[config.mk]
export PLATFORM = ihp-sg13g2
export DESIGN_NAME = hour_format_module_flat
export DESIGN_NICKNAME = d
export VERILOG_FILES = /design/src/rtl/hour_format_module_pkg.sv /design/src/rtl/hour_format_module_if.sv /design/src/rtl/hour_format_module_chime.sv /design/src/rtl/hour_format_module.sv /design/src/flat_wrapper.sv
export SDC_FILE = /design/constraint.sdc
export NUM_CORES = 1
export LEC_CHECK = 0
export BUFFER_PORTS_ARGS = -buffer_cell sg13g2_buf_2
export CAP_MARGIN = 25
export CORE_AREA = 20 20 83 86
export DETAILED_ROUTE_END_ITERATION = 16
export DIE_AREA = 0 0 103 106
export PLACE_DENSITY_LB_ADDON = 0.25
export REMOVE_ABC_BUFFERS = 1
export SLEW_MARGIN = 10
export SYNTH_ARGS = -nofsm -noshare
export SYNTH_HDL_FRONTEND = slang
export SYNTH_SLANG_ARGS = --single-unit
[constraint.sdc]
create_clock -name clk -period 1.5 [get_ports clk]
set_clock_uncertainty 0.1 [all_clocks]
set_input_delay 0 -clock clk [delete_from_list [all_inputs] [get_ports clk]]
set_output_delay 0 -clock clk [all_outputs]
set_load 0.01 [all_outputs]
[src/rtl/hour_format_module_pkg.sv]
// ============================================================================
// Module      : hour_fmt_pkg
// Description : Shared defaults, chime state encoding and the 24 h -> 12 h
//               conversion helper for the hour formatter slice.
// Revision    : 1.0 - initial release
// ============================================================================
`default_nettype none

package hour_fmt_pkg;

  localparam int unsigned HOUR_W_DEF        = 6;
  localparam int unsigned MID_HOUR_DEF      = 12;
  localparam int unsigned HOURS_PER_DAY_DEF = 24;

  // Chime sequencer state encoding
  localparam logic [1:0] ST_IDLE = 2'd0;
  localparam logic [1:0] ST_WAIT = 2'd1;
  localparam logic [1:0] ST_RING = 2'd2;

  // 24 h hour to 12 h display value (1..mid). Multiples of mid map to mid,
  // so both midnight and noon show as 12.
  function automatic int unsigned to_12h(input int unsigned hour,
                                         input int unsigned mid);
    int unsigned r;
    r = hour % mid;
    return (r == 0) ? mid : r;
  endfunction

endpackage

`default_nettype wire

[src/rtl/hour_format_module_if.sv]
// ============================================================================
// Module      : hour_fmt_if
// Description : Bundles the hour formatter's data inputs and display/event
//               outputs. The slave modport belongs to the formatter, the
//               master modport to whoever drives the hour and reads results.
//   hour, mode_toggle, tick        : master -> slave
//   disp_hour, isam, mode24,
//   hour_err, noon_pulse,
//   midnight_pulse, chime          : slave -> master
// Revision    : 1.0 - initial release
// ============================================================================
`default_nettype none

interface hour_fmt_if #(
  parameter int unsigned HOUR_W = hour_fmt_pkg::HOUR_W_DEF
);
  logic [HOUR_W-1:0] hour;
  logic              mode_toggle;
  logic              tick;
  logic [HOUR_W-1:0] disp_hour;
  logic              isam;
  logic              mode24;
  logic              hour_err;
  logic              noon_pulse;
  logic              midnight_pulse;
  logic              chime;

  modport slave (
    input  hour, mode_toggle, tick,
    output disp_hour, isam, mode24, hour_err, noon_pulse, midnight_pulse, chime
  );

  modport master (
    output hour, mode_toggle, tick,
    input  disp_hour, isam, mode24, hour_err, noon_pulse, midnight_pulse, chime
  );
endinterface

`default_nettype wire

[src/rtl/hour_format_module_chime.sv]
// ============================================================================
// Module      : hour_chime_seq
// Description : Hour chime sequencer. On every change of the in-range hour it
//               loads the 12 h hour value and then emits one chime strobe per
//               tick until the count is exhausted.
//   clk, reset  : clock, asynchronous active-low reset
//   hour        : current hour (24 h)
//   hour_valid  : hour is within the legal range this cycle
//   armed       : at least one in-range hour has been seen since reset
//   tick        : pacing strobe
//   chime       : registered one-cycle chime strobe
// Revision    : 1.0 - initial release
// ============================================================================
`default_nettype none

module hour_chime_seq
  import hour_fmt_pkg::*;
#(
  parameter int unsigned HOUR_W   = HOUR_W_DEF,
  parameter int unsigned MID_HOUR = MID_HOUR_DEF
) (
  input  logic              clk,
  input  logic              reset,
  input  logic [HOUR_W-1:0] hour,
  input  logic              hour_valid,
  input  logic              armed,
  input  logic              tick,
  output logic              chime
);

  logic [1:0]        state_q,     state_d;
  logic [HOUR_W-1:0] cnt_q,       cnt_d;
  logic [HOUR_W-1:0] last_hour_q, last_hour_d;
  logic              chime_q,     chime_d;
  logic              hour_chg;

  always_comb begin
    state_d     = state_q;
    cnt_d       = cnt_q;
    last_hour_d = last_hour_q;
    hour_chg    = hour_valid && armed && (hour != last_hour_q);

    if (hour_valid) last_hour_d = hour;

    case (state_q)
      ST_IDLE: state_d = ST_IDLE;
      ST_WAIT: if (tick) state_d = ST_RING;
      ST_RING: begin
        cnt_d   = cnt_q - HOUR_W'(1);
        state_d = (cnt_d != '0) ? ST_WAIT : ST_IDLE;
      end
      default: state_d = ST_IDLE;
    endcase

    // A new hour overrides whatever is in flight and restarts the count.
    if (hour_chg) begin
      cnt_d   = HOUR_W'(to_12h(32'(hour), MID_HOUR));
      state_d = ST_WAIT;
    end

    chime_d = (state_d == ST_RING);
  end

  always_ff @(posedge clk or negedge reset) begin
    if (!reset) begin
      state_q     <= ST_IDLE;
      cnt_q       <= '0;
      last_hour_q <= '0;
      chime_q     <= 1'b0;
    end else begin
      state_q     <= state_d;
      cnt_q       <= cnt_d;
      last_hour_q <= last_hour_d;
      chime_q     <= chime_d;
    end
  end

  assign chime = chime_q;

endmodule

`default_nettype wire

[src/rtl/hour_format_module.sv]
// ============================================================================
// Module      : hour_format_module
// Description : Registered hour formatter. Converts the 24 h hour count into a
//               12 h or 24 h display hour with AM flag, range error, and
//               one-cycle noon / midnight event pulses.
//   clk    : system clock
//   reset  : asynchronous, active-low reset
//   bus    : hour_fmt_if.slave (hour, mode_toggle, tick in; display/event out)
// Optional feature macro: HOUR_FORMAT_CHIME_EN enables the hour chime
// sequencer; without it chime is tied low and tick is ignored.
// Revision    : 1.0 - initial release
// ============================================================================
`default_nettype none

module hour_format_module
  import hour_fmt_pkg::*;
#(
  parameter int unsigned HOUR_W        = HOUR_W_DEF,
  parameter int unsigned HOURS_PER_DAY = HOURS_PER_DAY_DEF,
  parameter int unsigned MID_HOUR      = MID_HOUR_DEF,
  parameter bit          DEFAULT_24H   = 1'b0
) (
  input  logic        clk,
  input  logic        reset,
  hour_fmt_if.slave   bus
);

  localparam logic [HOUR_W-1:0] C_HPD = HOUR_W'(HOURS_PER_DAY);
  localparam logic [HOUR_W-1:0] C_MID = HOUR_W'(MID_HOUR);

  logic [HOUR_W-1:0] disp_hour_q, disp_hour_d;
  logic              isam_q,      isam_d;
  logic              mode24_q,    mode24_d;
  logic              hour_err_q,  hour_err_d;
  logic              noon_q,      noon_d;
  logic              midnight_q,  midnight_d;
  logic              prev_isam_q, prev_isam_d;
  logic              first_q,     first_d;
  logic              in_range;

  always_comb begin
    in_range    = (bus.hour < C_HPD);
    mode24_d    = mode24_q ^ bus.mode_toggle;
    hour_err_d  = !in_range;
    disp_hour_d = disp_hour_q;
    isam_d      = isam_q;
    noon_d      = 1'b0;
    midnight_d  = 1'b0;
    prev_isam_d = prev_isam_q;
    first_d     = first_q;

    if (in_range) begin
      isam_d      = (bus.hour < C_MID);
      // Uses the post-toggle mode so a toggle shows up with the same latency
      // as an hour change.
      disp_hour_d = mode24_d ? bus.hour
                             : HOUR_W'(to_12h(32'(bus.hour), MID_HOUR));
      // first suppresses an event on the very first sample after reset,
      // where prev_isam still holds its reset value.
      noon_d      =  prev_isam_q && !isam_d && !first_q;
      midnight_d  = !prev_isam_q &&  isam_d && !first_q;
      prev_isam_d = isam_d;
      first_d     = 1'b0;
    end
  end

  always_ff @(posedge clk or negedge reset) begin
    if (!reset) begin
      disp_hour_q <= '0;
      isam_q      <= 1'b0;
      mode24_q    <= DEFAULT_24H;
      hour_err_q  <= 1'b0;
      noon_q      <= 1'b0;
      midnight_q  <= 1'b0;
      prev_isam_q <= 1'b0;
      first_q     <= 1'b1;
    end else begin
      disp_hour_q <= disp_hour_d;
      isam_q      <= isam_d;
      mode24_q    <= mode24_d;
      hour_err_q  <= hour_err_d;
      noon_q      <= noon_d;
      midnight_q  <= midnight_d;
      prev_isam_q <= prev_isam_d;
      first_q     <= first_d;
    end
  end

  assign bus.disp_hour      = disp_hour_q;
  assign bus.isam           = isam_q;
  assign bus.mode24         = mode24_q;
  assign bus.hour_err       = hour_err_q;
  assign bus.noon_pulse     = noon_q;
  assign bus.midnight_pulse = midnight_q;

`ifdef HOUR_FORMAT_CHIME_EN
  hour_chime_seq #(
    .HOUR_W   (HOUR_W),
    .MID_HOUR (MID_HOUR)
  ) u_chime (
    .clk        (clk),
    .reset      (reset),
    .hour       (bus.hour),
    .hour_valid (in_range),
    .armed      (!first_q),
    .tick       (bus.tick),
    .chime      (bus.chime)
  );
`else
  logic unused_tick;
  assign unused_tick = bus.tick;
  assign bus.chime   = 1'b0;
`endif

endmodule

`default_nettype wire

[src/flat_wrapper.sv]
// flat-port wrapper written by rule: the top's interface ports become plain ports
module hour_format_module_flat import hour_fmt_pkg::*;
#(
  parameter int unsigned HOUR_W        = HOUR_W_DEF,
  parameter int unsigned HOURS_PER_DAY = HOURS_PER_DAY_DEF,
  parameter int unsigned MID_HOUR      = MID_HOUR_DEF,
  parameter bit          DEFAULT_24H   = 1'b0
)
  (clk, reset, bus_hour, bus_mode_toggle, bus_tick, bus_disp_hour, bus_isam, bus_mode24, bus_hour_err, bus_noon_pulse, bus_midnight_pulse, bus_chime);
  hour_fmt_if #(.HOUR_W(HOUR_W)) bus_i ();
  input  logic clk;
  input  logic reset;
  input wire logic [$bits(bus_i.hour)-1:0] bus_hour;
  input wire logic [$bits(bus_i.mode_toggle)-1:0] bus_mode_toggle;
  input wire logic [$bits(bus_i.tick)-1:0] bus_tick;
  output wire logic [$bits(bus_i.disp_hour)-1:0] bus_disp_hour;
  output wire logic [$bits(bus_i.isam)-1:0] bus_isam;
  output wire logic [$bits(bus_i.mode24)-1:0] bus_mode24;
  output wire logic [$bits(bus_i.hour_err)-1:0] bus_hour_err;
  output wire logic [$bits(bus_i.noon_pulse)-1:0] bus_noon_pulse;
  output wire logic [$bits(bus_i.midnight_pulse)-1:0] bus_midnight_pulse;
  output wire logic [$bits(bus_i.chime)-1:0] bus_chime;
  assign bus_i.hour = bus_hour;
  assign bus_i.mode_toggle = bus_mode_toggle;
  assign bus_i.tick = bus_tick;
  assign bus_disp_hour = bus_i.disp_hour;
  assign bus_isam = bus_i.isam;
  assign bus_mode24 = bus_i.mode24;
  assign bus_hour_err = bus_i.hour_err;
  assign bus_noon_pulse = bus_i.noon_pulse;
  assign bus_midnight_pulse = bus_i.midnight_pulse;
  assign bus_chime = bus_i.chime;
  hour_format_module #(.HOUR_W(HOUR_W), .HOURS_PER_DAY(HOURS_PER_DAY), .MID_HOUR(MID_HOUR), .DEFAULT_24H(DEFAULT_24H)) u_core (.clk(clk), .reset(reset), .bus(bus_i));
endmodule
==> results of run 1 <==
Yosys cell counts:
cell / number / area share (%)
a21o_1: 2 / 2.5
buf_1: 1 / 0.72
mux2_1: 3 / 5.4
buf_8: 1 / 2.3
buf_4: 1 / 1.4
nor2_1: 4 / 2.9
or2_1: 1 / 0.90
and2_1: 2 / 1.8
inv_1: 3 / 1.6
dfrbpq_1: 12 / 58
a21oi_1: 3 / 2.7
a21oi_2: 1 / 1.4
inv_2: 1 / 0.72
xnor2_1: 1 / 1.4
nand2_1: 6 / 4.3
nor3_1: 2 / 1.8
nand2b_1: 2 / 1.8
tielo: 1 / 0.72
a22oi_1: 1 / 1.1
o21ai_1: 7 / 6.3
report_power, final:
part / internal, mW / switching (mW) / total, mW
combinational: 0.0699 / 0.0772 / 0.147
sequential: 0.483 / 0.0158 / 0.499
clock: 0.0401 / 0.0651 / 0.105
total: 0.593 / 0.158 / 0.751
worst paths after layout:
kind | startpoint | to | slack [ns] | cells after the start
worst min-delay path | bus_hour[3] | u_core.bus.hour_err$_DFF_PN0_ | 0.008 | 2
worst min register to register | u_core.bus.disp_hour[5]$_DFFE_PN0N_ | u_core.bus.disp_hour[5]$_DFFE_PN0N_ | 0.18 | 1
min in group asynchronous | reset | u_core.bus.disp_hour[2]$_DFFE_PN0N_ | 0.30 | 2
max in group asynchronous | reset | u_core.bus.isam$_DFFE_PN0N_ | 0.72 | 3
worst max-delay path | bus_hour[5] | u_core.bus.disp_hour[2]$_DFFE_PN0N_ | 0.44 | 7
worst max register to register | u_core.bus.mode24$_DFF_PN0_ | u_core.bus.disp_hour[2]$_DFFE_PN0N_ | 0.59 | 5
final cells by class:
| type | instances | area, um2 | share of cell area [%] |
|---|---|---|---|
| Multi-Input combinational cell | 35 | 347 | 26.6 |
| Timing Repair Buffer | 29 | 308 | 23.7 |
| Inverter | 4 | 23.6 | 1.81 |
| Clock buffer | 3 | 27.2 | 2.09 |
| Tie cell | 1 | 7.26 | 0.558 |
| Sequential cell | 12 | 588 | 45.2 |
layout by cell type, fill, tap and decap left out, types with 2 or more instances in the layout:
master | synthesis | layout
a21oi_1 | 3 | 3
buf_2 | 0 | 22
o21ai_1 | 7 | 7
nor3_1 | 2 | 2
nor2_1 | 4 | 4
nand2b_1 | 2 | 2
and2_1 | 2 | 2
dlygate4sd3_1 | 0 | 7
inv_1 | 3 | 3
a21o_1 | 2 | 2
nand2_1 | 6 | 6
buf_1 | 1 | 3
mux2_1 | 3 | 3
dfrbpq_1 | 12 | 12
routing by layer:
layer,routed length (um),GRT usage [%]
Metal5,0,0
Metal3,995,4.81
Metal4,10,0
Metal2,872,5.70
state kept, by name, summed over array words and instances (netlist names):
signal	flops
u_core.bus.hour_err	1
u_core.bus.noon_pulse	1
u_core.bus.disp_hour	6
u_core.bus.mode24	1
u_core.bus.isam	1
u_core.first_q	1
u_core.bus.midnight_pulse	1
what timing repair did:
action	in CTS	in global routing
hold endpoints to repair	14	0
hold buffers	7	0
endpoints found under the setup margin	0	0
worst max-delay path, delay by kind of cell:
| kind | cells | cell delay, ns |
|---|---|---|
| AOI/OAI and AO/OA | 4 | 0.41 |
| buffers and inverters | 3 | 0.61 |
kinds of logic after synthesis:
family,count (synthesis)
AO/OA/AOI/OAI,14
flip-flops,12
buffers and inverters,7
multiplexers,3
other,1
AND/OR/NAND/NOR,17
XOR/XNOR,1
stage by stage:
step / power (mW) / util (%) / std cells / worst slack, ns
after floorplan: 0.579 / - / 52 / 0.659
after global placement: 0.647 / 30.7 / 74 / 0.610
after detailed placement: 0.647 / 30.7 / 74 / 0.611
final: 0.751 / 34.5 / 84 / 0.439
after CTS: 0.759 / 34.5 / 84 / 0.427
after global routing: 0.788 / 34.5 / 84 / 0.381
==> run_results.csv, run 1 <==
group,metric,value,unit
outcome,outcome,"complete, no violations",
final_layout,nNetsFinal,96,
critical_path,critPathMaxStageDelay,0.36,ns
timing,rsz0062_at_grt,"no",
yosys,synth_cell_type_count,20,
yosys,synth_compound_area_share,14.0,%
yosys,synth_area_per_cell,18.4,um2
timing,fmax,0.943,GHz
grt,grtUsageTotal,2.60,%
placed_design,gp_congestion,0.512,
min_path,hp-class,"input port to flip-flop",
timing,finalSetupViolations,0,
die,io_pins,22,
yosys,yosys_warnings,1,
yosys,synth_comb_area_leader,"compound AO/OA/AOI/OAI gates",
timing,period_share,70.7,%
cts,clock_sinks,12,
timing,hold_slack,0.00794,ns
route,drcViolationCount,0,
grt,grt_overflow,0,
die,initial_core_util,26.8,%
yosys,muxShareOfSynthArea,5.39,%
route,vias,452,
yosys,synthCells,55,
cts,clkLatencyLatePin,0.17,ns
critical_path,worstSetupPathType,"input port to flip-flop",
yosys,seq_area_frac_synth,58.2,%
cts,root_buffer,"buf_2",
critical_path,startpoint_type,"input port",
die,core,3770,um2
timing,maxSlewViolCount,0,
cts,cts.repair.resized,0,
yosys,yosys.area_share.simple,13.5,%
final_layout,antenna_cells,0,
grt,antenna_found_initial,0,
final_layout,fin_area,1300,um2
critical_path,crit_path_frequent_cell,"o21ai_1",
grt,grt_pass1_wl,2.97,mm
cts,clockBufferDepth,2,
yosys,synth-seq-cells,12,
die,dieArea,10900,um2
critical_path,crit_required,1.45,ns
die,die_w,103,um
yosys,synth-xor-area-share,1.44,%
route,ant_nets,0,
timing,hold_violations,0,
route,wirelength,1.88,mm
placed_design,port_buffers,19,
die,taps,0,
die,die_height,106,um
power,power_density,577,nW/um2
route,drt_iter0_markers,31,
power,peakVddDrop,3.28,mV
critical_path,cp_slowest_cell,"dlygate4sd3_1",
cts,cts_setup_buffers,0,
yosys,netlist_area,1010,um2
flow_run,cap_violations,0,
final_layout,drive_above_1_share,28.6,%
placed_design,hpwl,1.49,mm
cts,cts_buffers,3,
cts,tritoncts,"done",
route,wl_per_cell,22.4,um
route,firstDrtPassIters,2,
cts,htree_levels,1,
power,power.leakage,162,nW
cts,clk_pin_slew_worst_paths,0.07,ns
final_layout,fillerInstances,250,
critical_path,cp.arrival,1.01,ns
timing,fanout_violations,0,
die,rows,16,
critical_path,cp_max_fo,6,
final_layout,syn_to_final_growth,28.7,%
critical_path,path_cells,"dlygate4sd3_1 > buf_2 > a21o_1 > buf_1 > a21oi_2 > o21ai_1 > o21ai_1",
grt,grt_pass1_vias,497,
timing,tns,0,ns
route,vias_per_cell,5.38,
timing,fin_crit,1.06,ns
timing,tightest_slew,0.204,ns
critical_path,endpoint_kind,"flip-flop",
grt,grt_max_degree,9,
placed_design,placed_area,1160,um2
timing,maxSlewHeadroom,91.9,%
Power figures use the tool's default switching activity.
==> inputs of run 2 (changes only) <==
- clock period: 1.5 -> 0.9 ns (I/O delays scaled with it)
==> run 2 against run 1 <==
  * The flow now finishes with violations (hold timing)
  * Hold slack got worse by 0.052 ns
  * Core utilization increased by 0.82 points
  * Via count increased by 1.3%
  * Final cell count increased by 3.6%
  * Total power increased by 72%
  * Combinational power increased by 92%
  * Sequential share of layout area decreased by 0.91 points
  * Non-clock buffer count increased by 3
  * Sequential power increased by 67%
  * Setup slack got worse by 0.41 ns
  * Routed wire length increased by 6.2%
  * First-iteration DRC count decreased by 9.7%
  * Critical path type is now flip-flop to flip-flop
  * Largest cell class unchanged
  * Largest power group unchanged
  * Highest routed layer unchanged
==> run_results.csv, run 2 (synthesis gave the netlist of run 1 again) <==
group,metric,value,unit
outcome,outcome,"finished, violations left",
outcome,violations,"hold timing",
cts,tritoncts,"done",
grt,grt_pass1_wl,3.18,mm
route,ant_nets,0,
critical_path,endpoint_kind,"flip-flop",
final_layout,final_common_cell,"buf_2",
placed_design,gp_congestion,0.513,
min_path,min_to,"u_core.bus.mode24$_DFF_PN0_",
timing,hold_violations,1,
critical_path,startpoint_type,"flip-flop",
route,wl_per_cell,22.9,um
flow_run,cap_violations,0,
timing,fanout_violations,0,
grt,grt_pass1_vias,514,
critical_path,timing.rr.start,"u_core.bus.mode24$_DFF_PN0_",
timing,period_share,96.9,%
route,drt-metal2-wl,938,um
final_layout,final_cell_mix,"buf_2, dfrbpq_1, o21ai_1, dlygate4sd3_1, nand2_1",
placed_design,placed_area,1160,um2
final_layout,nNetsFinal,99,
route,vias_per_cell,5.26,
die,taps,0,
power,peakVddDrop,5.19,mV
critical_path,ff2ff_path_depth,5,
die,initial_core_util,26.8,%
cts,cts_hold_repair.buffers,7,
timing,hold_slack,-0.0444,ns
final_layout,antenna_cells,0,
timing,tightest_slew,0.159,ns
timing,maxSlewHeadroom,93.7,%
die,dieArea,10900,um2
route,top_layer,"Metal4",
timing,maxSlewViolCount,0,
final_layout,fillerInstances,258,
die,core,3770,um2
critical_path,worstReg2RegEnd,"u_core.bus.disp_hour[3]$_DFFE_PN0N_",
timing,tns,0,ns
power,power.leakage,157,nW
critical_path,rrSetupSlack,0.03,ns
route,wirelength,2.00,mm
grt,antenna_found_initial,0,
die,die_w,103,um
die,die_height,106,um
cts,clockBufferDepth,2,
timing,fin_crit,0.872,ns
timing,fmax,1.15,GHz
power,power_density,971,nW/um2
placed_design,hpwl,1.54,mm
route,drcViolationCount,0,
cts,htree_levels,1,
min_path,hp-class,"input port to flip-flop",
min_path,min-delay-start,"bus_mode_toggle",
cts,clk_pin_slew_worst_paths,0.08,ns
route,wl_metal3,1.05,mm
cts,clock_sinks,12,
route,vias,458,
timing,finalSetupViolations,0,
cts,root_buffer,"buf_2",
final_layout,drive_above_1_share,31.0,%
cts,clkLatencyLatePin,0.17,ns
min_path,worst_hold_path.num_cells,3,
die,io_pins,22,
cts,cts_buffers,3,
critical_path,cp.arrival,0.83,ns
die,rows,16,
route,drt_iter0_markers,28,
critical_path,cp_max_fo,2,
grt,grtUsageTotal,2.69,%
route,wl_metal4,8,um
critical_path,crit_required,0.85,ns
final_layout,fin_area,1330,um2
grt,grt_max_degree,9,
timing,rsz0062_at_grt,"yes",
critical_path,worstSetupPathType,"flip-flop to flip-flop",
placed_design,port_buffers,19,
final_layout,syn_to_final_growth,31.8,%
final_layout,largest_reg_flops,6,
grt,grt_overflow,0,
route,firstDrtPassIters,4,
## run 2: what timing repair did
item,in CTS,in global routing
endpoints found under the setup margin,2,2
hold endpoints to repair,13,1
setup buffers,1,2
pin swaps,1,2
resized for setup,0,2
## run 2: report_power, final
group	switching (mW)	total, mW	internal [mW]
combinational	0.140	0.282	0.143
sequential	0.0259	0.834	0.809
clock	0.110	0.177	0.0670
total	0.276	1.29	1.02
## run 2: worst max path at each step
stage,end,startpoint,slack [ns]
floorplan,u_core.bus.disp_hour[2]$_DFFE_PN0N_,u_core.bus.mode24$_DFF_PN0_,0.06
global placement,u_core.bus.disp_hour[2]$_DFFE_PN0N_,u_core.bus.mode24$_DFF_PN0_,0.02
detailed placement,u_core.bus.disp_hour[2]$_DFFE_PN0N_,u_core.bus.mode24$_DFF_PN0_,0.005
CTS,u_core.bus.disp_hour[3]$_DFFE_PN0N_,u_core.bus.mode24$_DFF_PN0_,0.03
global route,u_core.bus.disp_hour[3]$_DFFE_PN0N_,u_core.bus.mode24$_DFF_PN0_,-0.02
finish,u_core.bus.disp_hour[3]$_DFFE_PN0N_,u_core.bus.mode24$_DFF_PN0_,0.03
## run 2: metrics by stage
stage                     total power [mW]  utilization (%)  instances  worst slack (ns)  hold slack (ns)
after global routing                  1.36             35.3         87           -0.0158          -0.0412
after CTS                             1.28             34.7         85            0.0290          -0.0316
after floorplan                      0.964                -         52            0.0586          -0.0186
after detailed placement              1.08             30.7         74           0.00536           0.0949
after global placement                1.08             30.7         74            0.0162           0.0937
final                                 1.29             35.3         87            0.0276          -0.0444
## run 2: layout make-up
class	instances	area (um2)	area share, %
clock buffer	3	27.2	2.04
inverter	4	23.6	1.77
multi-input combinational	35	352	26.4
tie	1	7.26	0.545
timing repair buffer	32	332	24.9
sequential	12	590	44.3
## run 2: metal layers
layer | GRT usage [%] | vias to the layer above
Metal5 | 0 | -
Metal4 | 0 | 0
Metal2 | 5.66 | 204
Metal3 | 5.13 | 2
Metal1 | - | 252
## run 2: critical path, cell delays in order (launching register included)
cell and delay [ns]:
dfrbpq_2 0.21, xnor2_1 0.12, buf_2 0.11, a21oi_2 0.06, a21o_1 0.12, o21ai_1 0.04
==> inputs of run 3 (changes only) <==
- SYNTH_HIERARCHICAL: unset -> 1
==> run 3 against run 2 <==
  * The run still ends with hold timing unresolved
  * Critical path type unchanged
  * Critical path depth stayed put
  * Total power hardly changed
  * Flip-flop and latch count stayed put
  * Core utilization is 0.14 points lower
  * Largest cell class unchanged
  * Largest power group unchanged
==> run_results.csv, run 3 <==
group,metric,value,unit
grt,grt_pass1_wl,3.18,mm
yosys,synthFlopType,"dfrbpq_1",
critical_path,endpoint_kind,"flip-flop",
placed_design,pre_cts_ws,0.00948,ns
route,vias,464,
timing,rsz0062_at_grt,"yes",
timing,hold_violations,1,
placed_design,placed_area,1160,um2
critical_path,worstSetupPathType,"flip-flop to flip-flop",
placed_design,dp.cells,74,
critical_path,worstReg2RegEnd,"u_core/bus.disp_hour[3]$_DFFE_PN0N_",
timing,fanout_violations,0,
timing,hold_slack,-0.0345,ns
yosys,synth-seq-cells,12,
die,die_height,106,um
die,die_w,103,um
route,wl_per_cell,23.3,um
yosys,netlist_area,1010,um2
die,io_pins,22,
final_layout,antenna_cells,0,
timing,fin_ws,0.0332,ns
route,vias_per_cell,5.33,
critical_path,crit_required,0.86,ns
outcome,violations,"hold timing",
cts,root_buffer,"buf_2",
placed_design,gp_congestion,0.507,
cts,clk_pin_slew_worst_paths,0.07,ns
cts,cts_buffers,3,
final_layout,fin_area,1330,um2
critical_path,timing.rr.start,"u_core/bus.mode24$_DFF_PN0_",
timing,fin_crit,0.867,ns
final_layout,fillerInstances,247,
final_layout,instances_no_fill,87,
power,power_density,975,nW/um2
route,firstDrtPassIters,4,
outcome,outcome,"finished, violations left",
route,wirelength,2.03,mm
final_layout,final_common_cell,"buf_2",
placed_design,hpwl,1.53,mm
critical_path,endpoint,"u_core/bus.disp_hour[3]$_DFFE_PN0N_",
route,ant_nets,0,
route,drcViolationCount,0,
cts,clockBufferDepth,2,
die,core,3770,um2
min_path,hp-class,"input port to flip-flop",
grt,grtUsageTotal,2.77,%
cts,clock_sinks,12,
yosys,yosysTopAreaCellShare,58.2,%
final_layout,drive_above_1_share,29.9,%
die,dieArea,10900,um2
yosys,yosys-top-cells-count,"dfrbpq_1, o21ai_1, nand2_1, nor2_1",
power,peakVddDrop,5.13,mV
yosys,synth_top_cell_by_area,"dfrbpq_1",
power,power.leakage,161,nW
timing,tightest_slew,0.151,ns
yosys,synth_area_leaders,"dfrbpq_1, o21ai_1, mux2_1, nand2_1, nor2_1",
final_layout,final_cell_mix,"buf_2, dfrbpq_1, dlygate4sd3_1, o21ai_1, nand2_1",
timing,period_share,96.3,%
critical_path,startpoint_type,"flip-flop",
route,drt_iter0_markers,10,
grt,grt_pass1_vias,503,
grt,grt_overflow,0,
yosys,synth_most_common_cell,"dfrbpq_1",
critical_path,ff2ff_path_depth,5,
timing,finalSetupViolations,0,
cts,cts_hold_repair.buffers,7,
cts,clkLatencyLatePin,0.17,ns
cts,htree_levels,1,
grt,grt_max_degree,9,
critical_path,cp.arrival,0.83,ns
yosys,synthCells,55,
final_layout,multiInputGateArea,347,um2
final_layout,largest_reg_flops,6,
die,taps,0,
die,initial_core_util,26.8,%
die,rows,16,
critical_path,rrSetupSlack,0.03,ns
final_layout,nNetsFinal,99,
yosys,synth_area_per_cell,18.4,um2
yosys,seq_area_frac_synth,58.2,%
timing,maxSlewViolCount,0,
critical_path,crit_start,"u_core/bus.mode24$_DFF_PN0_",
final_layout,seqCellArea,590,um2
final_layout,syn_to_final_growth,31.2,%
timing,fmax,1.15,GHz
flow_run,cap_violations,0,
timing,maxSlewHeadroom,94.0,%
yosys,yosys_warnings,4,
grt,antenna_found_initial,0,
yosys,synth_cell_type_count,20,
critical_path,cp_max_fo,2,
min_path,worst_hold_path.num_cells,3,
cts,tritoncts,"done",
placed_design,port_buffers,19,
[run 3: layer usage]
layer   wire length, um  share of wire (%)  track usage (%)
Metal2              890                 44             5.24
Metal3             1140                 56             5.73
Metal4                0                  0                0
Metal5                0                  0                0
[run 3: logic make-up after synthesis]
group,Yosys count,synth area share (%)
simple gates,17,13.5
compound gates,14,14.0
flops,12,58.2
buf+inv,7,6.82
mux,3,5.39
xor+xnor,1,1.44
other cells,1,0.718
[run 3: area by class of cell]
class | count | area share, %
clock buffers | 3 | 2.05
inverters | 4 | 1.78
multi-input cells | 35 | 26.1
flip-flops and latches | 12 | 44.5
tie cells | 1 | 0.547
repair buffers | 32 | 25.0
[run 3: critical path, stage by stage (launching register included)]
cell and delay [ns]:
dfrbpq_2 0.21, xnor2_1 0.12, buf_2 0.11, nand2_1 0.06, a21oi_1 0.09, o21ai_1 0.07
[run 3: how the worst min path moves through the flow]
| stage | slack [ns] | to | start |
|---|---|---|---|
| 2_1_floorplan | -0.02 | u_core/bus.isam$_DFFE_PN0N_ | bus_hour[5] |
| 3_3_place_gp | 0.09 | u_core/bus.isam$_DFFE_PN0N_ | bus_hour[5] |
| 3_5_place_dp | 0.09 | u_core/bus.isam$_DFFE_PN0N_ | bus_hour[5] |
| 4_1_cts | -0.03 | u_core/bus.mode24$_DFF_PN0_ | bus_mode_toggle |
| 5_1_grt | -0.05 | u_core/bus.mode24$_DFF_PN0_ | bus_mode_toggle |
| 6_report | -0.03 | u_core/bus.mode24$_DFF_PN0_ | bus_mode_toggle |
[run 3: per-stage QoR]
step	TNS [ns]	utilization [%]	total power, mW
2_1_floorplan	0	-	0.964
3_3_place_gp	0	30.7	1.08
3_5_place_dp	0	30.7	1.08
4_1_cts	0	34.7	1.28
5_1_grt	-0.0153	35.1	1.36
6_report	0	35.1	1.29
[run 3: report_power, final]
| part | switching [mW] | internal (mW) |
|---|---|---|
| logic | 0.142 | 0.141 |
| clock network | 0.107 | 0.0668 |
| registers | 0.0267 | 0.809 |
| total | 0.276 | 1.02 |
[run 3: timing repair]
action,CTS,global route
setup endpoints to repair,2,2
gates resized for setup,0,1
setup buffers,1,2
pin swaps,1,2
hold endpoints to repair,16,1
